`src/rtl/vx_sched_csr_counters_if.sv`:
```
// CSR read port between the CSR unit (master) and the scheduler counter block (slave).
// rd_valid has no ready: every request is accepted, and rsp_valid/rsp_data follow exactly one cycle later.
interface vx_sched_csr_counters_if #(
  parameter int WID_W = 2,
  parameter int XLEN  = 32
);
  logic             rd_valid;
  logic [1:0]       rd_sel;
  logic [WID_W-1:0] rd_wid;
  logic             rd_hi;
  logic             rsp_valid;
  logic [XLEN-1:0]  rsp_data;

  modport master (
    output rd_valid, rd_sel, rd_wid, rd_hi,
    input  rsp_valid, rsp_data
  );

  modport slave (
    input  rd_valid, rd_sel, rd_wid, rd_hi,
    output rsp_valid, rsp_data
  );
endinterface

```
`src/rtl/vx_sched_csr_counters.sv`:
```
// Per-core scheduler CSR state: cycle/instret counters, per-warp instret, warp and thread masks,
// with a registered read port whose hi half comes from a snapshot latched by the matching lo read.
module vx_sched_csr_counters #(
  parameter int NUM_WARPS   = 4,
  parameter int NUM_THREADS = 4,
  parameter int CTR_BITS    = 44,
  parameter int XLEN        = 32,
  parameter int CNT_BITS    = 3,
  localparam int WID_W      = (NUM_WARPS > 1) ? $clog2(NUM_WARPS) : 1
) (
  input  logic                             clk,
  input  logic                             reset_n,
  input  logic                             freeze,
  input  logic                             wctl_valid,
  input  logic [WID_W-1:0]                 wctl_wid,
  input  logic                             wctl_active,
  input  logic [NUM_THREADS-1:0]           wctl_tmask,
  input  logic                             commit_valid,
  input  logic [WID_W-1:0]                 commit_wid,
  input  logic [CNT_BITS-1:0]              commit_cnt,
  vx_sched_csr_counters_if.slave           csr,
  output logic [CTR_BITS-1:0]              cycles,
  output logic [CTR_BITS-1:0]              instret,
  output logic [NUM_WARPS-1:0]             active_warps,
  output logic [NUM_WARPS*NUM_THREADS-1:0] thread_masks
);

  localparam bit SPLIT = (CTR_BITS > XLEN);
  localparam int HI_W  = SPLIT ? (CTR_BITS - XLEN) : 1;
  localparam int EXT_W = XLEN + HI_W;

  logic [CTR_BITS-1:0]    r_cycles;
  logic [CTR_BITS-1:0]    r_instret;
  logic [CTR_BITS-1:0]    r_winstret [NUM_WARPS];
  logic [NUM_WARPS-1:0]   r_active;
  logic [NUM_THREADS-1:0] r_tmask [NUM_WARPS];
  logic [HI_W-1:0]        r_snap;
  logic                   r_rsp_valid;
  logic [XLEN-1:0]        r_rsp_data;

  logic [CTR_BITS-1:0]    w_cnt_ext;
  logic [CTR_BITS-1:0]    w_ctr;
  logic [EXT_W-1:0]       w_ctr_ext;
  logic [XLEN-1:0]        w_rd_data;
  logic                   w_snap_we;

  assign w_cnt_ext = CTR_BITS'(commit_cnt);

  // freeze stalls the counters only; warp control keeps working so the scheduler can still park warps.
  always_ff @(posedge clk or negedge reset_n) begin
    if (!reset_n) begin
      r_cycles  <= '0;
      r_instret <= '0;
      r_active  <= NUM_WARPS'(1);
      for (int w = 0; w < NUM_WARPS; w++) begin
        r_winstret[w] <= '0;
        r_tmask[w]    <= (w == 0) ? NUM_THREADS'(1) : '0;
      end
    end else begin
      if (!freeze) begin
        r_cycles <= r_cycles + CTR_BITS'(1);
        if (commit_valid) begin
          r_instret              <= r_instret + w_cnt_ext;
          r_winstret[commit_wid] <= r_winstret[commit_wid] + w_cnt_ext;
        end
      end
      if (wctl_valid) begin
        r_active[wctl_wid] <= wctl_active;
        r_tmask[wctl_wid]  <= wctl_active ? wctl_tmask : '0;
      end
    end
  end

  always_comb begin
    w_ctr = '0;
    case (csr.rd_sel)
      2'd0:    w_ctr = r_cycles;
      2'd1:    w_ctr = r_instret;
      2'd2:    w_ctr = r_winstret[csr.rd_wid];
      default: w_ctr = '0;
    endcase
    w_ctr_ext = EXT_W'(w_ctr);
    w_rd_data = '0;
    if (csr.rd_sel == 2'd3) begin
      if (!csr.rd_hi) w_rd_data = XLEN'({r_active[csr.rd_wid], r_tmask[csr.rd_wid]});
    end else if (csr.rd_hi) begin
      if (SPLIT) w_rd_data = XLEN'(r_snap);
    end else begin
      w_rd_data = w_ctr_ext[XLEN-1:0];
    end
  end

  // One snapshot shared by all counters: a hi read returns whatever the most recent counter lo read latched.
  assign w_snap_we = SPLIT && csr.rd_valid && (csr.rd_sel != 2'd3) && !csr.rd_hi;

  always_ff @(posedge clk or negedge reset_n) begin
    if (!reset_n) begin
      r_rsp_valid <= 1'b0;
      r_rsp_data  <= '0;
      r_snap      <= '0;
    end else begin
      r_rsp_valid <= csr.rd_valid;
      if (csr.rd_valid) r_rsp_data <= w_rd_data;
      if (w_snap_we) r_snap <= w_ctr_ext[XLEN +: HI_W];
    end
  end

  assign csr.rsp_valid = r_rsp_valid;
  assign csr.rsp_data  = r_rsp_data;
  assign cycles        = r_cycles;
  assign instret       = r_instret;
  assign active_warps  = r_active;

  always_comb begin
    thread_masks = '0;
    for (int w = 0; w < NUM_WARPS; w++) begin
      thread_masks[w*NUM_THREADS +: NUM_THREADS] = r_tmask[w];
    end
  end

endmodule

```
`src/flat_wrapper.sv`:
```
// flat-port wrapper written by rule: the top's interface ports become plain ports
module vx_sched_csr_counters_flat 
#(
  parameter int NUM_WARPS   = 4,
  parameter int NUM_THREADS = 4,
  parameter int CTR_BITS    = 44,
  parameter int XLEN        = 32,
  parameter int CNT_BITS    = 3,
  localparam int WID_W      = (NUM_WARPS > 1) ? $clog2(NUM_WARPS) : 1
)
  (clk, reset_n, freeze, wctl_valid, wctl_wid, wctl_active, wctl_tmask, commit_valid, commit_wid, commit_cnt, cycles, instret, active_warps, thread_masks, csr_rd_valid, csr_rd_sel, csr_rd_wid, csr_rd_hi, csr_rsp_valid, csr_rsp_data);
  vx_sched_csr_counters_if #(.WID_W(2), .XLEN(XLEN)) csr_i ();
  input  logic clk;
  input  logic reset_n;
  input  logic freeze;
  input  logic wctl_valid;
  input  logic [WID_W-1:0] wctl_wid;
  input  logic wctl_active;
  input  logic [NUM_THREADS-1:0] wctl_tmask;
  input  logic commit_valid;
  input  logic [WID_W-1:0] commit_wid;
  input  logic [CNT_BITS-1:0] commit_cnt;
  output logic [CTR_BITS-1:0] cycles;
  output logic [CTR_BITS-1:0] instret;
  output logic [NUM_WARPS-1:0] active_warps;
  output logic [NUM_WARPS*NUM_THREADS-1:0] thread_masks;
  input wire logic [$bits(csr_i.rd_valid)-1:0] csr_rd_valid;
  input wire logic [$bits(csr_i.rd_sel)-1:0] csr_rd_sel;
  input wire logic [$bits(csr_i.rd_wid)-1:0] csr_rd_wid;
  input wire logic [$bits(csr_i.rd_hi)-1:0] csr_rd_hi;
  output wire logic [$bits(csr_i.rsp_valid)-1:0] csr_rsp_valid;
  output wire logic [$bits(csr_i.rsp_data)-1:0] csr_rsp_data;
  assign csr_i.rd_valid = csr_rd_valid;
  assign csr_i.rd_sel = csr_rd_sel;
  assign csr_i.rd_wid = csr_rd_wid;
  assign csr_i.rd_hi = csr_rd_hi;
  assign csr_rsp_valid = csr_i.rsp_valid;
  assign csr_rsp_data = csr_i.rsp_data;
  vx_sched_csr_counters #(.NUM_WARPS(NUM_WARPS), .NUM_THREADS(NUM_THREADS), .CTR_BITS(CTR_BITS), .XLEN(XLEN), .CNT_BITS(CNT_BITS)) u_core (.clk(clk), .reset_n(reset_n), .freeze(freeze), .wctl_valid(wctl_valid), .wctl_wid(wctl_wid), .wctl_active(wctl_active), .wctl_tmask(wctl_tmask), .commit_valid(commit_valid), .commit_wid(commit_wid), .commit_cnt(commit_cnt), .csr(csr_i), .cycles(cycles), .instret(instret), .active_warps(active_warps), .thread_masks(thread_masks));
endmodule
```
`config.mk`:
```
export PLATFORM = asap7
export DESIGN_NAME = vx_sched_csr_counters_flat
export DESIGN_NICKNAME = d
export VERILOG_FILES = /design/src/rtl/vx_sched_csr_counters_if.sv /design/src/rtl/vx_sched_csr_counters.sv /design/src/flat_wrapper.sv
export SDC_FILE = /design/constraint.sdc
export NUM_CORES = 1
export LEC_CHECK = 0
export ABC_AREA = 1
export BUFFER_PORTS_ARGS = -buffer_cell BUFx2_ASAP7_75t_R
export CORE_MARGIN = 1
export CORE_UTILIZATION = 40
export CORNER = TC
export CTS_BUF_LIST = BUFx16f_ASAP7_75t_R
export DETAILED_ROUTE_END_ITERATION = 6
export PLACE_DENSITY = 0.58
export SYNTH_ARGS = -nofsm -noshare
export SYNTH_HDL_FRONTEND = slang
export SYNTH_SLANG_ARGS = --single-unit
```
`constraint.sdc`:
```
# times in ps, capacitances in fF
create_clock -name clk -period 362 [get_ports clk]
set_clock_uncertainty 15 [all_clocks]
set_input_delay 72.4 -clock clk [delete_from_list [all_inputs] [get_ports clk]]
set_output_delay 72.4 -clock clk [all_outputs]
set_load 2 [all_outputs]
```
# --- After elaboration in Yosys (flattened, before gate mapping) ---
# Cells that the tools add are included.
totals:
  word_cells: 66
  register_bits: 329
  out_inout_bits: 141
  input_bits: 23
op_classes:
  n_bitwise: 4
  n_eq_ne: 4
  mux: 25
  add_sub_neg: 3
  reduce_logical: 8
  magnitude_cmp: 8
ops:
  columns: ["op", "n"]
  rows:
  - ["two-way mux 44 bit", 5]
  - ["binary-select mux 44 bit (select 2 bit)", 2]
  - ["bitwise mux 176 bit", 1]
  - ["one-hot mux 44 bit (3 select lines)", 1]
  - ["adder 44 x 3 -> 44 bit", 2]
  - ["demux 44 bit (select 2 bit)", 1]
  - ["two-way mux 32 bit", 2]
  - ["adder 44 x 1 -> 44 bit (second input constant)", 1]
  - ["bitwise mux 16 bit", 1]
  - ["two-way mux 4 bit", 4]
  - ["greater-or-equal comparator 3 bit (second input constant)", 3]
  - ["inverter 2 -> 3 bit", 3]
  - ["binary-select mux 4 bit (select 2 bit)", 1]
  - ["demux 4 bit (select 2 bit)", 1]
  - ["less-than comparator 2 x 3 -> 1 bit (second input constant)", 2]
  - ["less-than comparator 3 x 1 -> 1 bit (second input constant)", 2]
  - ["logical AND 1 bit", 5]
  - ["two-way mux 5 bit", 1]
  - ["bitwise mux 4 bit", 1]
  - ["== test 2 bit (second input constant)", 2]
  - ["binary-select mux 1 bit (select 2 bit)", 1]
  - ["demux 1 bit (select 2 bit)", 1]
  - ["== test 2 x 1 -> 1 bit (second input constant)", 1]
  - ["greater-or-equal comparator 2 x 1 -> 1 bit (second input constant)", 1]
  - ["6 further kinds", 7]

# --- Depth between registers and ports, before layout ---
# Gate-level depths: netlist of the first run.
logic_depth:
  word_depth: 7
  ltp_mapped: 15
  ltp_nobuf: 14

# --- Worst setup path before layout of the first run ---
# OpenSTA, ideal clock, no wires.
synth_timing:
  kind: "in2reg"
  start: "in commit_wid[1]"
  end: "reg u_core.r_winstret[74] in the netlist's numbering"
  n_path_buf: 2
  setup_slack_ps: -38.2
  t_arrival_ps: 359.6
  path_stages: 13
  required_time_ps: 321.5
  setup_ps: 25.5
  cell_sequence: "BUFx6f > BUFx6f > OAI21x1 > AOI21x1 > INVx1 > FAx1 > INVx1 > OAI21x1 > AND3x1 > NAND2x1 > NOR2x1 > XNOR2x2 > AOI21x1"
synth_via:
  elab_chain_cells: 6
synth_rtl:
  columns: ["element", "line", "rtl"]
  rows:
  - ["from (decl)", "flat_wrapper.sv:21", "input logic [WID_W-1:0] commit_wid;"]
  - ["inverter 2 -> 3 bit (implied by the code) (*)", "vx_sched_csr_counters.sv:64", "r_winstret[commit_wid] <= r_winstret[commit_wid] + w_cnt_ext;"]
  - ["binary-select mux 44 bit (select 2 bit) (tied with other cells)", "vx_sched_csr_counters.sv:64", null]
  - ["two-way mux 44 bit (implied by the code) / logical AND 1 bit (equally long branches)", "vx_sched_csr_counters.sv:64", null]
  - ["two-way mux 44 bit (implied by the code)", "vx_sched_csr_counters.sv:64", null]
  - ["adder 44 x 3 -> 44 bit / demux 44 bit (select 2 bit) (equally long branches)", "vx_sched_csr_counters.sv:64", null]
  - ["bitwise mux 176 bit (*)", "vx_sched_csr_counters.sv:64", null]
  - ["to (signal, indexed assignment)", "vx_sched_csr_counters.sv:64", null]
  - ["to (decl)", "vx_sched_csr_counters.sv:34", "logic [CTR_BITS-1:0] r_winstret [NUM_WARPS];"]
# Every way passes the cells marked *; elsewhere a longest branch is shown, timed or not. The select of a mux whose other input is x is not followed.
# A chain may end at the register's enable or synchronous reset.

# --- Worst setup path in the final report of the first run ---
layout_timing:
  start: "reg u_core.r_winstret[53] in the netlist's numbering"
  end: "reg u_core.r_winstret[31] in the netlist's numbering"
layout_via:
  elab_chain_cells: 5
layout_rtl:
  columns: ["element", "line"]
  rows:
  - ["binary-select mux 44 bit (select 2 bit)", "vx_sched_csr_counters.sv:64"]
  - ["two-way mux 44 bit (implied by the code) (2 in a row)", "vx_sched_csr_counters.sv:64"]
  - ["adder 44 x 3 -> 44 bit", "vx_sched_csr_counters.sv:64"]
  - ["bitwise mux 176 bit", "vx_sched_csr_counters.sv:64"]
# No other way between the ends. The select of a mux whose other input is x is not followed.

==> results_dict.tcl, run 1 <==
set metrics [dict create \
    dp.cells 3321 \
    arrival_ps 408 \
    p_leak_nw 292.4 \
    grt_use_total_pct 11.88 \
    grt_setup_unrepaired "yes" \
    synth_ff_type "DFFASRHQNx1" \
    synth_top_area_share_pct 39.25 \
    path_class "register to register" \
    hold_ws_ps 16.96 \
    maxCapViolations 0 \
    ff2ff_path_depth 12 \
    firstDrtPassIters 5 \
    fp.coreArea_um2 790.0 \
    netlist_instances 2401 \
    fin_cells 3387 \
    avgSynthCellArea_um2 0.1324 \
    powerDensity_nw_per_um2 8894 \
    ant_nets 0 \
    start_util_pct 40.23 \
    numCtsBuffers 21 \
    yosys.area.top_type "DFFASRHQNx1" \
    vdd_drop_max_mv 4.080 \
    wire_per_inst_um 2.690 \
    cts_root_buf "BUFx16f" \
    cts.path.max_buffers 3 \
    ys_warn_count 1 \
    yosys.cell_count.top_type "INVx1" \
    worst_r2r_startpoint "u_core.r_winstret[53]" \
    grt_max_degree 81 \
    crit_fanout 7 \
    maxSlewHeadroom_pct 53.42 \
    grt_pass1_vias 22300 \
    r2r-end "u_core.r_winstret[31]" \
    htree_levels 1 \
    slew_violations 0 \
    intPower_w 0.002124 \
    synth_area_um2 317.8 \
    status "complete, but fails checks" \
    fillers 4100 \
    hp-class "input pin to asynchronous set/reset pin" \
    power_w 0.003441 \
    p_comb_share_pct 38.4 \
    die_h_um 30.19 \
    finalWorstSetupSlack_ps -9.204 \
    ys_seq_area_share_pct 39.25 \
    n_antenna_cell 0 \
    route.detailed.drc 0 \
    via_per_inst 7.349 \
    yosysUniqueCellTypes 42 \
    setup_viol 38 \
    ys_ff_latch 329 \
    worstMarginPinSlew_ps 149.1 \
    pwr-share-clk_pct 24.2 \
    cts_tree "built" \
    nNetsFinal 3137 \
    drt_iter0_markers 579 \
    syn2layout_area_growth_pct 21.76 \
    synth_commonest_cells "333 x INVx1, 330 x NOR2x1, 329 x DFFASRHQNx1, 283 x AO21x1, 196 x NAND2x1" \
    period_share_pct 102.5 \
    gp_congestion 0.6265 \
    die_w_um 30.19 \
    rows 104 \
    vias 24890 \
    seq_power_share_pct 37.4 \
    clk_latency_ps 80 \
    io_pins 164 \
    dieArea_um2 911.2 \
    required_ps 399 \
    hold_violations 0 \
    port_buffers 163 \
    clock_sinks 329 \
    utilization_pct 48.98 \
    failed_checks "setup timing" \
    synth.area.top_cells "DFFASRHQNx1 39%, NOR2x1 9.1%, AO21x1 7.8%" \
    timing.fmax_mhz 2694 \
    wirelength_mm 9.110 \
    clkSlewWorstSetupHoldPaths_ps 19 \
    cp-end-kind "register" \
    ys_async_sr_fraction_pct 100.0 \
    critPathLaunchType "register" \
    gr-total-overflow 0 \
    drive_gt1_share_pct 26.81 \
    period_minus_slack_ps 371.2 \
    grt_pass1_wl_mm 13.36 \
    p_sw_share_pct 38.27 \
    hpwl_mm 6.976 \
    p_switching_w 0.001317 \
    regToRegSetupSlack_ps -9 \
]
## cell type report
| cell class | count | area [um2] | area share [%] |
|---|---|---|---|
| multi-input combinational | 1614 | 171.6 | 44.35 |
| sequential | 329 | 124.7 | 32.23 |
| timing repair buffer | 479 | 45.36 | 11.72 |
| inverter | 338 | 15.35 | 3.968 |
| tie | 329 | 14.39 | 3.719 |
| tap | 261 | 7.611 | 1.967 |
| clock buffer | 21 | 6.736 | 1.741 |
| clock inverter | 16 | 1.166 | 0.3015 |
## registers in the layout (all words and copies together) (netlist names)
signal,flops
u_core.active_warps,4
u_core.cycles,44
u_core.thread_masks,16
u_core.instret,44
u_core.r_winstret,176
u_core.csr.rsp_data,32
u_core.r_snap,12
u_core.csr.rsp_valid,1
## layout by cell type (no fill, tap or decap), types with 68 or more instances in the layout
master       Yosys  layout
TIEHIx1          1     329
OAI21x1        112     112
AOI21x1        153     153
BUFx6f           8      68
INVx1          333     320
XOR2x2          88      88
AND2x2         104     101
DFFASRHQNx1    329     329
BUFx3            9     232
NOR2x1         330     313
AO21x1         283     283
NAND2x1        196     177
AND3x1          90      87
BUFx2           92     163
## cells by family (layout without fill, tap and decap cells)
family | count (synthesis) | in the layout | share of synthesized area (%)
XOR/XNOR | 96 | 96 | 4.854
AO/OA/AOI/OAI | 708 | 708 | 24.49
adder cells (fa/ha/maj) | 2 | 2 | 0.1285
buffers and inverters | 457 | 854 | 7.868
flip-flops | 329 | 329 | 39.25
AND/OR/NAND/NOR | 808 | 808 | 23.40
other | 1 | 329 | 0.01376
## power by group through the flow
stage / Combinational (W) / Clock [W] / Sequential, W
after global placement: 0.00127 / 0 / 0.00130
after CTS: 0.00130 / 0.000837 / 0.00129
final: 0.00132 / 0.000832 / 0.00129
after global routing: 0.00138 / 0.000870 / 0.00130
after floorplan: 0.000937 / 0 / 0.00128
after detailed placement: 0.00128 / 0 / 0.00130
## layer usage
layer | vias up | routed length, um | track usage, %
M5 | 4 | 276 | 2.286
M4 | 173 | 910 | 2.003
M3 | 1543 | 4590 | 25.21
M2 | 14250 | 3322 | 28.14
M1 | 8917 | - | -
M7 | - | 9 | 0.1045
M6 | 4 | 0 | 0
## repair_timing
item / in CTS / in global routing
gates resized for setup: 10 / 51
pin swaps: 40 / 79
endpoints found under the setup margin: 79 / 138
setup buffers: 10 / 16
hold buffers: 3 / 0
endpoints found under the hold margin: 29 / 0
## critical path, cell delays in order (launching register included)
cell         delay, ps
DFFASRHQNx1         61
INVx1               17
NAND2x1             17
AOI21x1             12
NOR2x1              21
NOR2x1              19
NAND2x1             21
NOR2x1              21
NAND2x2             18
NOR2x2              28
NAND3x1             32
XOR2x2              39
AOI21x1             16
## worst max path at each step
stage	from	endpoint	cells after the start
after floorplan	commit_wid[1]	u_core.r_winstret[87]	13
after global placement	commit_wid[0]	u_core.r_winstret[129]	15
after detailed placement	commit_wid[0]	u_core.r_winstret[41]	14
after CTS	u_core.r_winstret[91]	u_core.r_winstret[31]	12
after global routing	u_core.r_winstret[98]	u_core.r_winstret[31]	12
final	u_core.r_winstret[53]	u_core.r_winstret[31]	12
## through the flow
step	TNS [ps]	worst slack [ps]	instance area, um2
final	-136.4	-9.204	386.9
after global routing	-986.7	-20.63	386.9
after CTS	-92.43	-7.162	382.4
after detailed placement	-11695	-90.31	372.9
after global placement	-11301	-86.83	372.9
after floorplan	-1277	-20.54	335.0
No activity file was read; power rests on OpenSTA's default activity.
==> run 2: changes to the inputs <==
--- a/config.mk
+++ b/config.mk
@@ -12,7 +12,7 @@
 export CORNER = TC
 export CTS_BUF_LIST = BUFx16f_ASAP7_75t_R
 export DETAILED_ROUTE_END_ITERATION = 6
-export PLACE_DENSITY = 0.58
+export PLACE_DENSITY = 0.7
 export SYNTH_ARGS = -nofsm -noshare
 export SYNTH_HDL_FRONTEND = slang
 export SYNTH_SLANG_ARGS = --single-unit
==> results_dict.tcl, run 2 (same netlist as run 1, synthesis figures left out) <==
set metrics [dict create \
    hpwl_mm 6.496 \
    clkSlewWorstSetupHoldPaths_ps 18 \
    m2_length_mm 3.008 \
    grt_pass1_wl_mm 12.53 \
    port_buffers 163 \
    largest_reg_flops 176 \
    start_util_pct 40.23 \
    cts.path.max_buffers 3 \
    wire_per_inst_um 2.560 \
    maxSlewHeadroom_pct 39.21 \
    dp.cells 3277 \
    route.detailed.drc 0 \
    timing.fmax_mhz 2680 \
    drt_iter0_markers 485 \
    crit_family "simple AND/OR/NAND/NOR gates" \
    final_cell_mix "329 x DFFASRHQNx1, 329 x TIEHIx1, 318 x INVx1" \
    io_pins 164 \
    routed-wl-m3_mm 4.095 \
    die_w_um 30.19 \
    path_class "input pin to register" \
    crit_fanout 21 \
    p_leak_nw 283.3 \
    stdcell_area_um2 382.4 \
    clk_latency_ps 80 \
    numCtsBuffers 20 \
    ant_nets 0 \
    dieArea_um2 911.2 \
    cts_tree "built" \
    grt_pass1_vias 21290 \
    cts_root_buf "BUFx16f" \
    hp-class "input pin to asynchronous set/reset pin" \
    grt_use_total_pct 11.04 \
    die_h_um 30.19 \
    fin_cells 3350 \
    gr-total-overflow 0 \
    maxCapViolations 0 \
    drive_gt1_share_pct 25.77 \
    critPathLaunchType "input pin" \
    n_antenna_cell 0 \
    cp_cell_sequence "BUFx2, BUFx10, OAI21x1, AND2x2, FAx1, INVx1, OAI21x1, AND3x4, NAND2x2, NOR2x1, XNOR2x2, AOI21x1" \
    period_minus_slack_ps 373.1 \
    cp_common_cell "OAI21x1" \
    vias 24670 \
    syn2layout_area_growth_pct 20.32 \
    vdd_drop_max_mv 4.577 \
    placed_cell_area_um2 368.4 \
    clock_sinks 329 \
    top_register "u_core.r_winstret" \
    arrival_ps 410 \
    rows 104 \
    cp_slowest_cell "XNOR2x2" \
    worst-path-buf-inv 3 \
    failed_checks "setup timing" \
    cp-end-kind "register" \
    status "complete, but fails checks" \
    hold_violations 0 \
    period_share_pct 103.1 \
    gp_congestion 0.6246 \
    via_per_inst 7.364 \
    required_ps 399 \
    wirelength_mm 8.577 \
    powerDensity_nw_per_um2 8879 \
    grt_setup_unrepaired "yes" \
    fp.coreArea_um2 790.0 \
    worstMarginPinSlew_ps 194.5 \
    dr_wl_m4_mm 1.231 \
    setup_viol 36 \
    slew_violations 0 \
    firstDrtPassIters 4 \
    htree_levels 1 \
    nNetsFinal 3100 \
    finalWorstSetupSlack_ps -11.11 \
    grt_max_degree 75 \
    cpPeakStageDelay_ps 45 \
]
==> run 2: timing repair <==
action,CTS,global route
setup buffers,5,26
hold buffers,1,0
pin swaps,16,59
gates resized for setup,4,53
endpoints found under the setup margin,76,138
endpoints found under the hold margin,25,0
cloned,0,5
==> run 2: routing by layer <==
| layer | vias to the layer above | GRT usage, % | share of wire [%] |
|---|---|---|---|
| M7 | - | 0 | 0 |
| M6 | 2 | 0 | 0 |
| M5 | 2 | 1.771 | 2.8 |
| M4 | 177 | 2.573 | 14 |
| M3 | 1846 | 22.08 | 48 |
| M2 | 13790 | 27.52 | 35 |
| M1 | 8852 | - | - |
==> run 2: final timing paths <==
| path | start | endpoint | slack [ps] | depth (start not counted) |
|---|---|---|---|---|
| hold reg to reg | u_core.instret[43] | u_core.instret[43] | 42 | 1 |
| hold / removal | reset_n | u_core.r_winstret[146] | 8 | 2 |
| setup / recovery | commit_wid[1] | u_core.r_winstret[118] | -11 | 12 |
| max in group asynchronous | reset_n | u_core.r_winstret[119] | 200 | 3 |
| min in group clk | wctl_tmask[2] | u_core.thread_masks[6] | 18 | 3 |
| setup reg to reg | u_core.r_winstret[133] | u_core.r_winstret[118] | -8 | 11 |
==> run 2: where the power goes <==
part | switching, W | leakage (nW) | total [W] | internal, W
Sequential | 0.000164 | 55.9 | 0.00129 | 0.00112
Combinational | 0.000729 | 216 | 0.00130 | 0.000573
Clock | 0.000407 | 11.5 | 0.000806 | 0.000398
Total | 0.00130 | 283 | 0.00340 | 0.00209
==> run 2: layout make-up <==
cell class,count,area [um2]
fillers,4099,407.6
repair buffers,441,41.29
clock inverters,16,1.385
clock buffers,20,6.415
multi-input cells,1614,170.8
flip-flops and latches,329,124.7
well taps,261,7.611
tie cells,329,14.39
repair inverters,2,0.4374
inverters,338,15.37
==> run 2: per-stage QoR <==
step | setup slack [ps] | setup TNS (ps) | util, % | power [W] | hold slack [ps]
2_1_floorplan | -20.54 | -1277 | - | 0.002216 | 30.73
3_3_place_gp | -88.11 | -11916 | 46.63 | 0.002545 | 41.00
3_5_place_dp | -93.75 | -12536 | 46.63 | 0.002554 | 41.59
4_1_cts | -6.704 | -58.67 | 47.73 | 0.003355 | 0.2343
5_1_grt | -16.38 | -576.3 | 48.40 | 0.003500 | 8.464
6_report | -11.11 | -124.9 | 48.40 | 0.003395 | 8.244
==> run 3: changes to the inputs <==
--- a/config.mk
+++ b/config.mk
@@ -7,12 +7,12 @@
 export LEC_CHECK = 0
 export ABC_AREA = 1
 export BUFFER_PORTS_ARGS = -buffer_cell BUFx2_ASAP7_75t_R
-export CORE_MARGIN = 1
+export CORE_MARGIN = 1.2
 export CORE_UTILIZATION = 40
 export CORNER = TC
 export CTS_BUF_LIST = BUFx16f_ASAP7_75t_R
+export CTS_CLUSTER_DIAMETER = 30
 export DETAILED_ROUTE_END_ITERATION = 6
-export PLACE_DENSITY = 0.7
 export SYNTH_ARGS = -nofsm -noshare
 export SYNTH_HDL_FRONTEND = slang
 export SYNTH_SLANG_ARGS = --single-unit
==> results_dict.tcl, run 3 (same netlist as run 1, synthesis figures left out) <==
set metrics [dict create \
    arrival_ps 410 \
    worstMarginPinSlew_ps 195.4 \
    htree_levels 1 \
    dr_wl_m4_um 861 \
    pwr-share-clk_pct 24.7 \
    wire_per_inst_um 2.670 \
    cp-end-kind "register" \
    hpwl_mm 6.818 \
    maxSlewHeadroom_pct 38.93 \
    critPathLaunchType "register" \
    grt_setup_unrepaired "yes" \
    regToRegSetupSlack_ps -9 \
    firstDrtPassIters 4 \
    syn2layout_area_growth_pct 20.12 \
    clkSlewWorstSetupHoldPaths_ps 16 \
    period_minus_slack_ps 370.9 \
    maxCapViolations 0 \
    stdcell_area_um2 381.7 \
    top_register "u_core.r_winstret" \
    dieArea_um2 935.5 \
    p_comb_share_pct 37.8 \
    routed-wl-m3_mm 4.474 \
    clock_sinks 329 \
    regArea_um2 124.7 \
    final_cell_mix "329 x DFFASRHQNx1, 329 x TIEHIx1, 324 x INVx1" \
    multiInputGateArea_um2 170.5 \
    r2r-end "u_core.r_winstret[162]" \
    gr-total-overflow 0 \
    clk_latency_ps 79 \
    finalWorstSetupSlack_ps -8.861 \
    setup_viol 52 \
    period_share_pct 102.4 \
    hold_ws_ps 16.40 \
    io_pins 164 \
    drt_iter0_markers 539 \
    die_w_um 30.59 \
    ff2ff_path_depth 12 \
    start_util_pct 40.62 \
    timing.fmax_mhz 2696 \
    die_h_um 30.59 \
    p_switching_w 0.001317 \
    grt_max_degree 70 \
    cts_tree "built" \
    intPower_w 0.002113 \
    fillers 4061 \
    grt_use_total_pct 11.24 \
    numCtsBuffers 21 \
    status "complete, but fails checks" \
    p_leak_nw 282.6 \
    gp_congestion 0.6045 \
    port_buffers 163 \
    ant_nets 0 \
    critPathLaunch "u_core.r_winstret[0]" \
    route.detailed.drc 0 \
    seq_power_share_pct 37.5 \
    powerDensity_nw_per_um2 8986 \
    grt_pass1_vias 22060 \
    fp.coreArea_um2 782.4 \
    cts_root_buf "BUFx16f" \
    vdd_drop_max_mv 5.073 \
    wirelength_mm 8.939 \
    cts.path.max_buffers 3 \
    vias 25010 \
    dp.cells 3288 \
    path_class "register to register" \
    p_sw_share_pct 38.40 \
    crit_fanout 4 \
    cp-endpoint "u_core.r_winstret[162]" \
    fin_cells 3348 \
    via_per_inst 7.469 \
    hp-class "input pin to asynchronous set/reset pin" \
    drive_gt1_share_pct 25.50 \
    n_antenna_cell 0 \
    m2_length_mm 3.343 \
    worst_r2r_startpoint "u_core.r_winstret[0]" \
    hold_violations 0 \
    slew_violations 0 \
    placed_cell_area_um2 369.4 \
    failed_checks "setup timing" \
    rows 103 \
    largest_reg_flops 176 \
    grt_pass1_wl_mm 13.19 \
    nNetsFinal 3100 \
    required_ps 401 \
]
## run 3: cell types whose count changed in the layout (fill, tap and decap cells not counted), moves of 4 or more
cell,previous run,this run
INVx1,318,324
BUFx3,215,210
BUFx6f,49,58
NOR2x2,27,20
INVx4,1,5
INVx2,26,18
NAND2x1,184,180
NAND2x2,18,22
NOR2x1,308,315
## run 3: critical path, stage by stage (launching register included)
cell and delay (ps):
DFFASRHQNx1 74, NOR2x2 17, OAI21x1 14, AOI21x1 18, INVx1 14, FAx1 22
INVx1 18, OAI21x1 22, AND3x4 37, NAND2x2 17, NOR2x1 17, XNOR2x2 45
AOI21x1 15
## run 3: routing by layer
metal	GRT usage, %	vias to the layer above	share of wire, %
M3	23.75	1685	50
M5	2.072	0	2.9
M1	-	8850	-
M2	27.24	14300	37
M7	0	-	0
M4	1.552	173	9.6
M6	0	0	0
## run 3: stage by stage
stage | power, W | TNS (ps) | util, % | setup WS, ps
after floorplan | 0.002216 | -1277 | - | -20.54
after global placement | 0.002558 | -12065 | 47.21 | -91.76
after detailed placement | 0.002570 | -12502 | 47.21 | -92.28
after CTS | 0.003417 | -16.87 | 48.37 | -3.475
after global routing | 0.003544 | -1142 | 48.79 | -22.22
final | 0.003430 | -193.6 | 48.79 | -8.861
## run 3: worst min-delay path by stage
stage	startpoint	end	slack, ps	cells past startpoint
after floorplan	reset_n	u_core.active_warps[0]	31	0
after global placement	u_core.instret[43]	u_core.instret[43]	41	1
after CTS	reset_n	u_core.r_winstret[44]	10	3
after global routing	reset_n	u_core.instret[0]	12	3
final	reset_n	u_core.instret[0]	16	3
after detailed placement	u_core.instret[43]	u_core.instret[43]	42	1
## run 3: what timing repair did
item,CTS,global route
hold buffers,3,0
cloned,0,1
setup endpoints to repair,64,127
pin swaps,17,65
setup buffers,4,14
resized for setup,4,39
endpoints found under the hold margin,19,0
## run 3: power by group through the flow
stage          sequential (W)  clock [W]  combinational (W)
4_1_cts               0.00129   0.000853            0.00128
3_5_place_dp          0.00131          0            0.00126
2_1_floorplan         0.00128          0           0.000937
6_report              0.00129   0.000847            0.00130
5_1_grt               0.00130   0.000887            0.00136
3_3_place_gp          0.00130          0            0.00125
## run 3: cell type report
cell class,count,share of cell area [%]
repair buffers,441,10.69
well taps,258,1.971
clock inverters,17,0.4163
tie cells,329,3.770
inverters,338,4.003
repair inverters,1,0.03820
flip-flops and latches,329,32.67
multi-input cells,1614,44.67
clock buffers,21,1.765
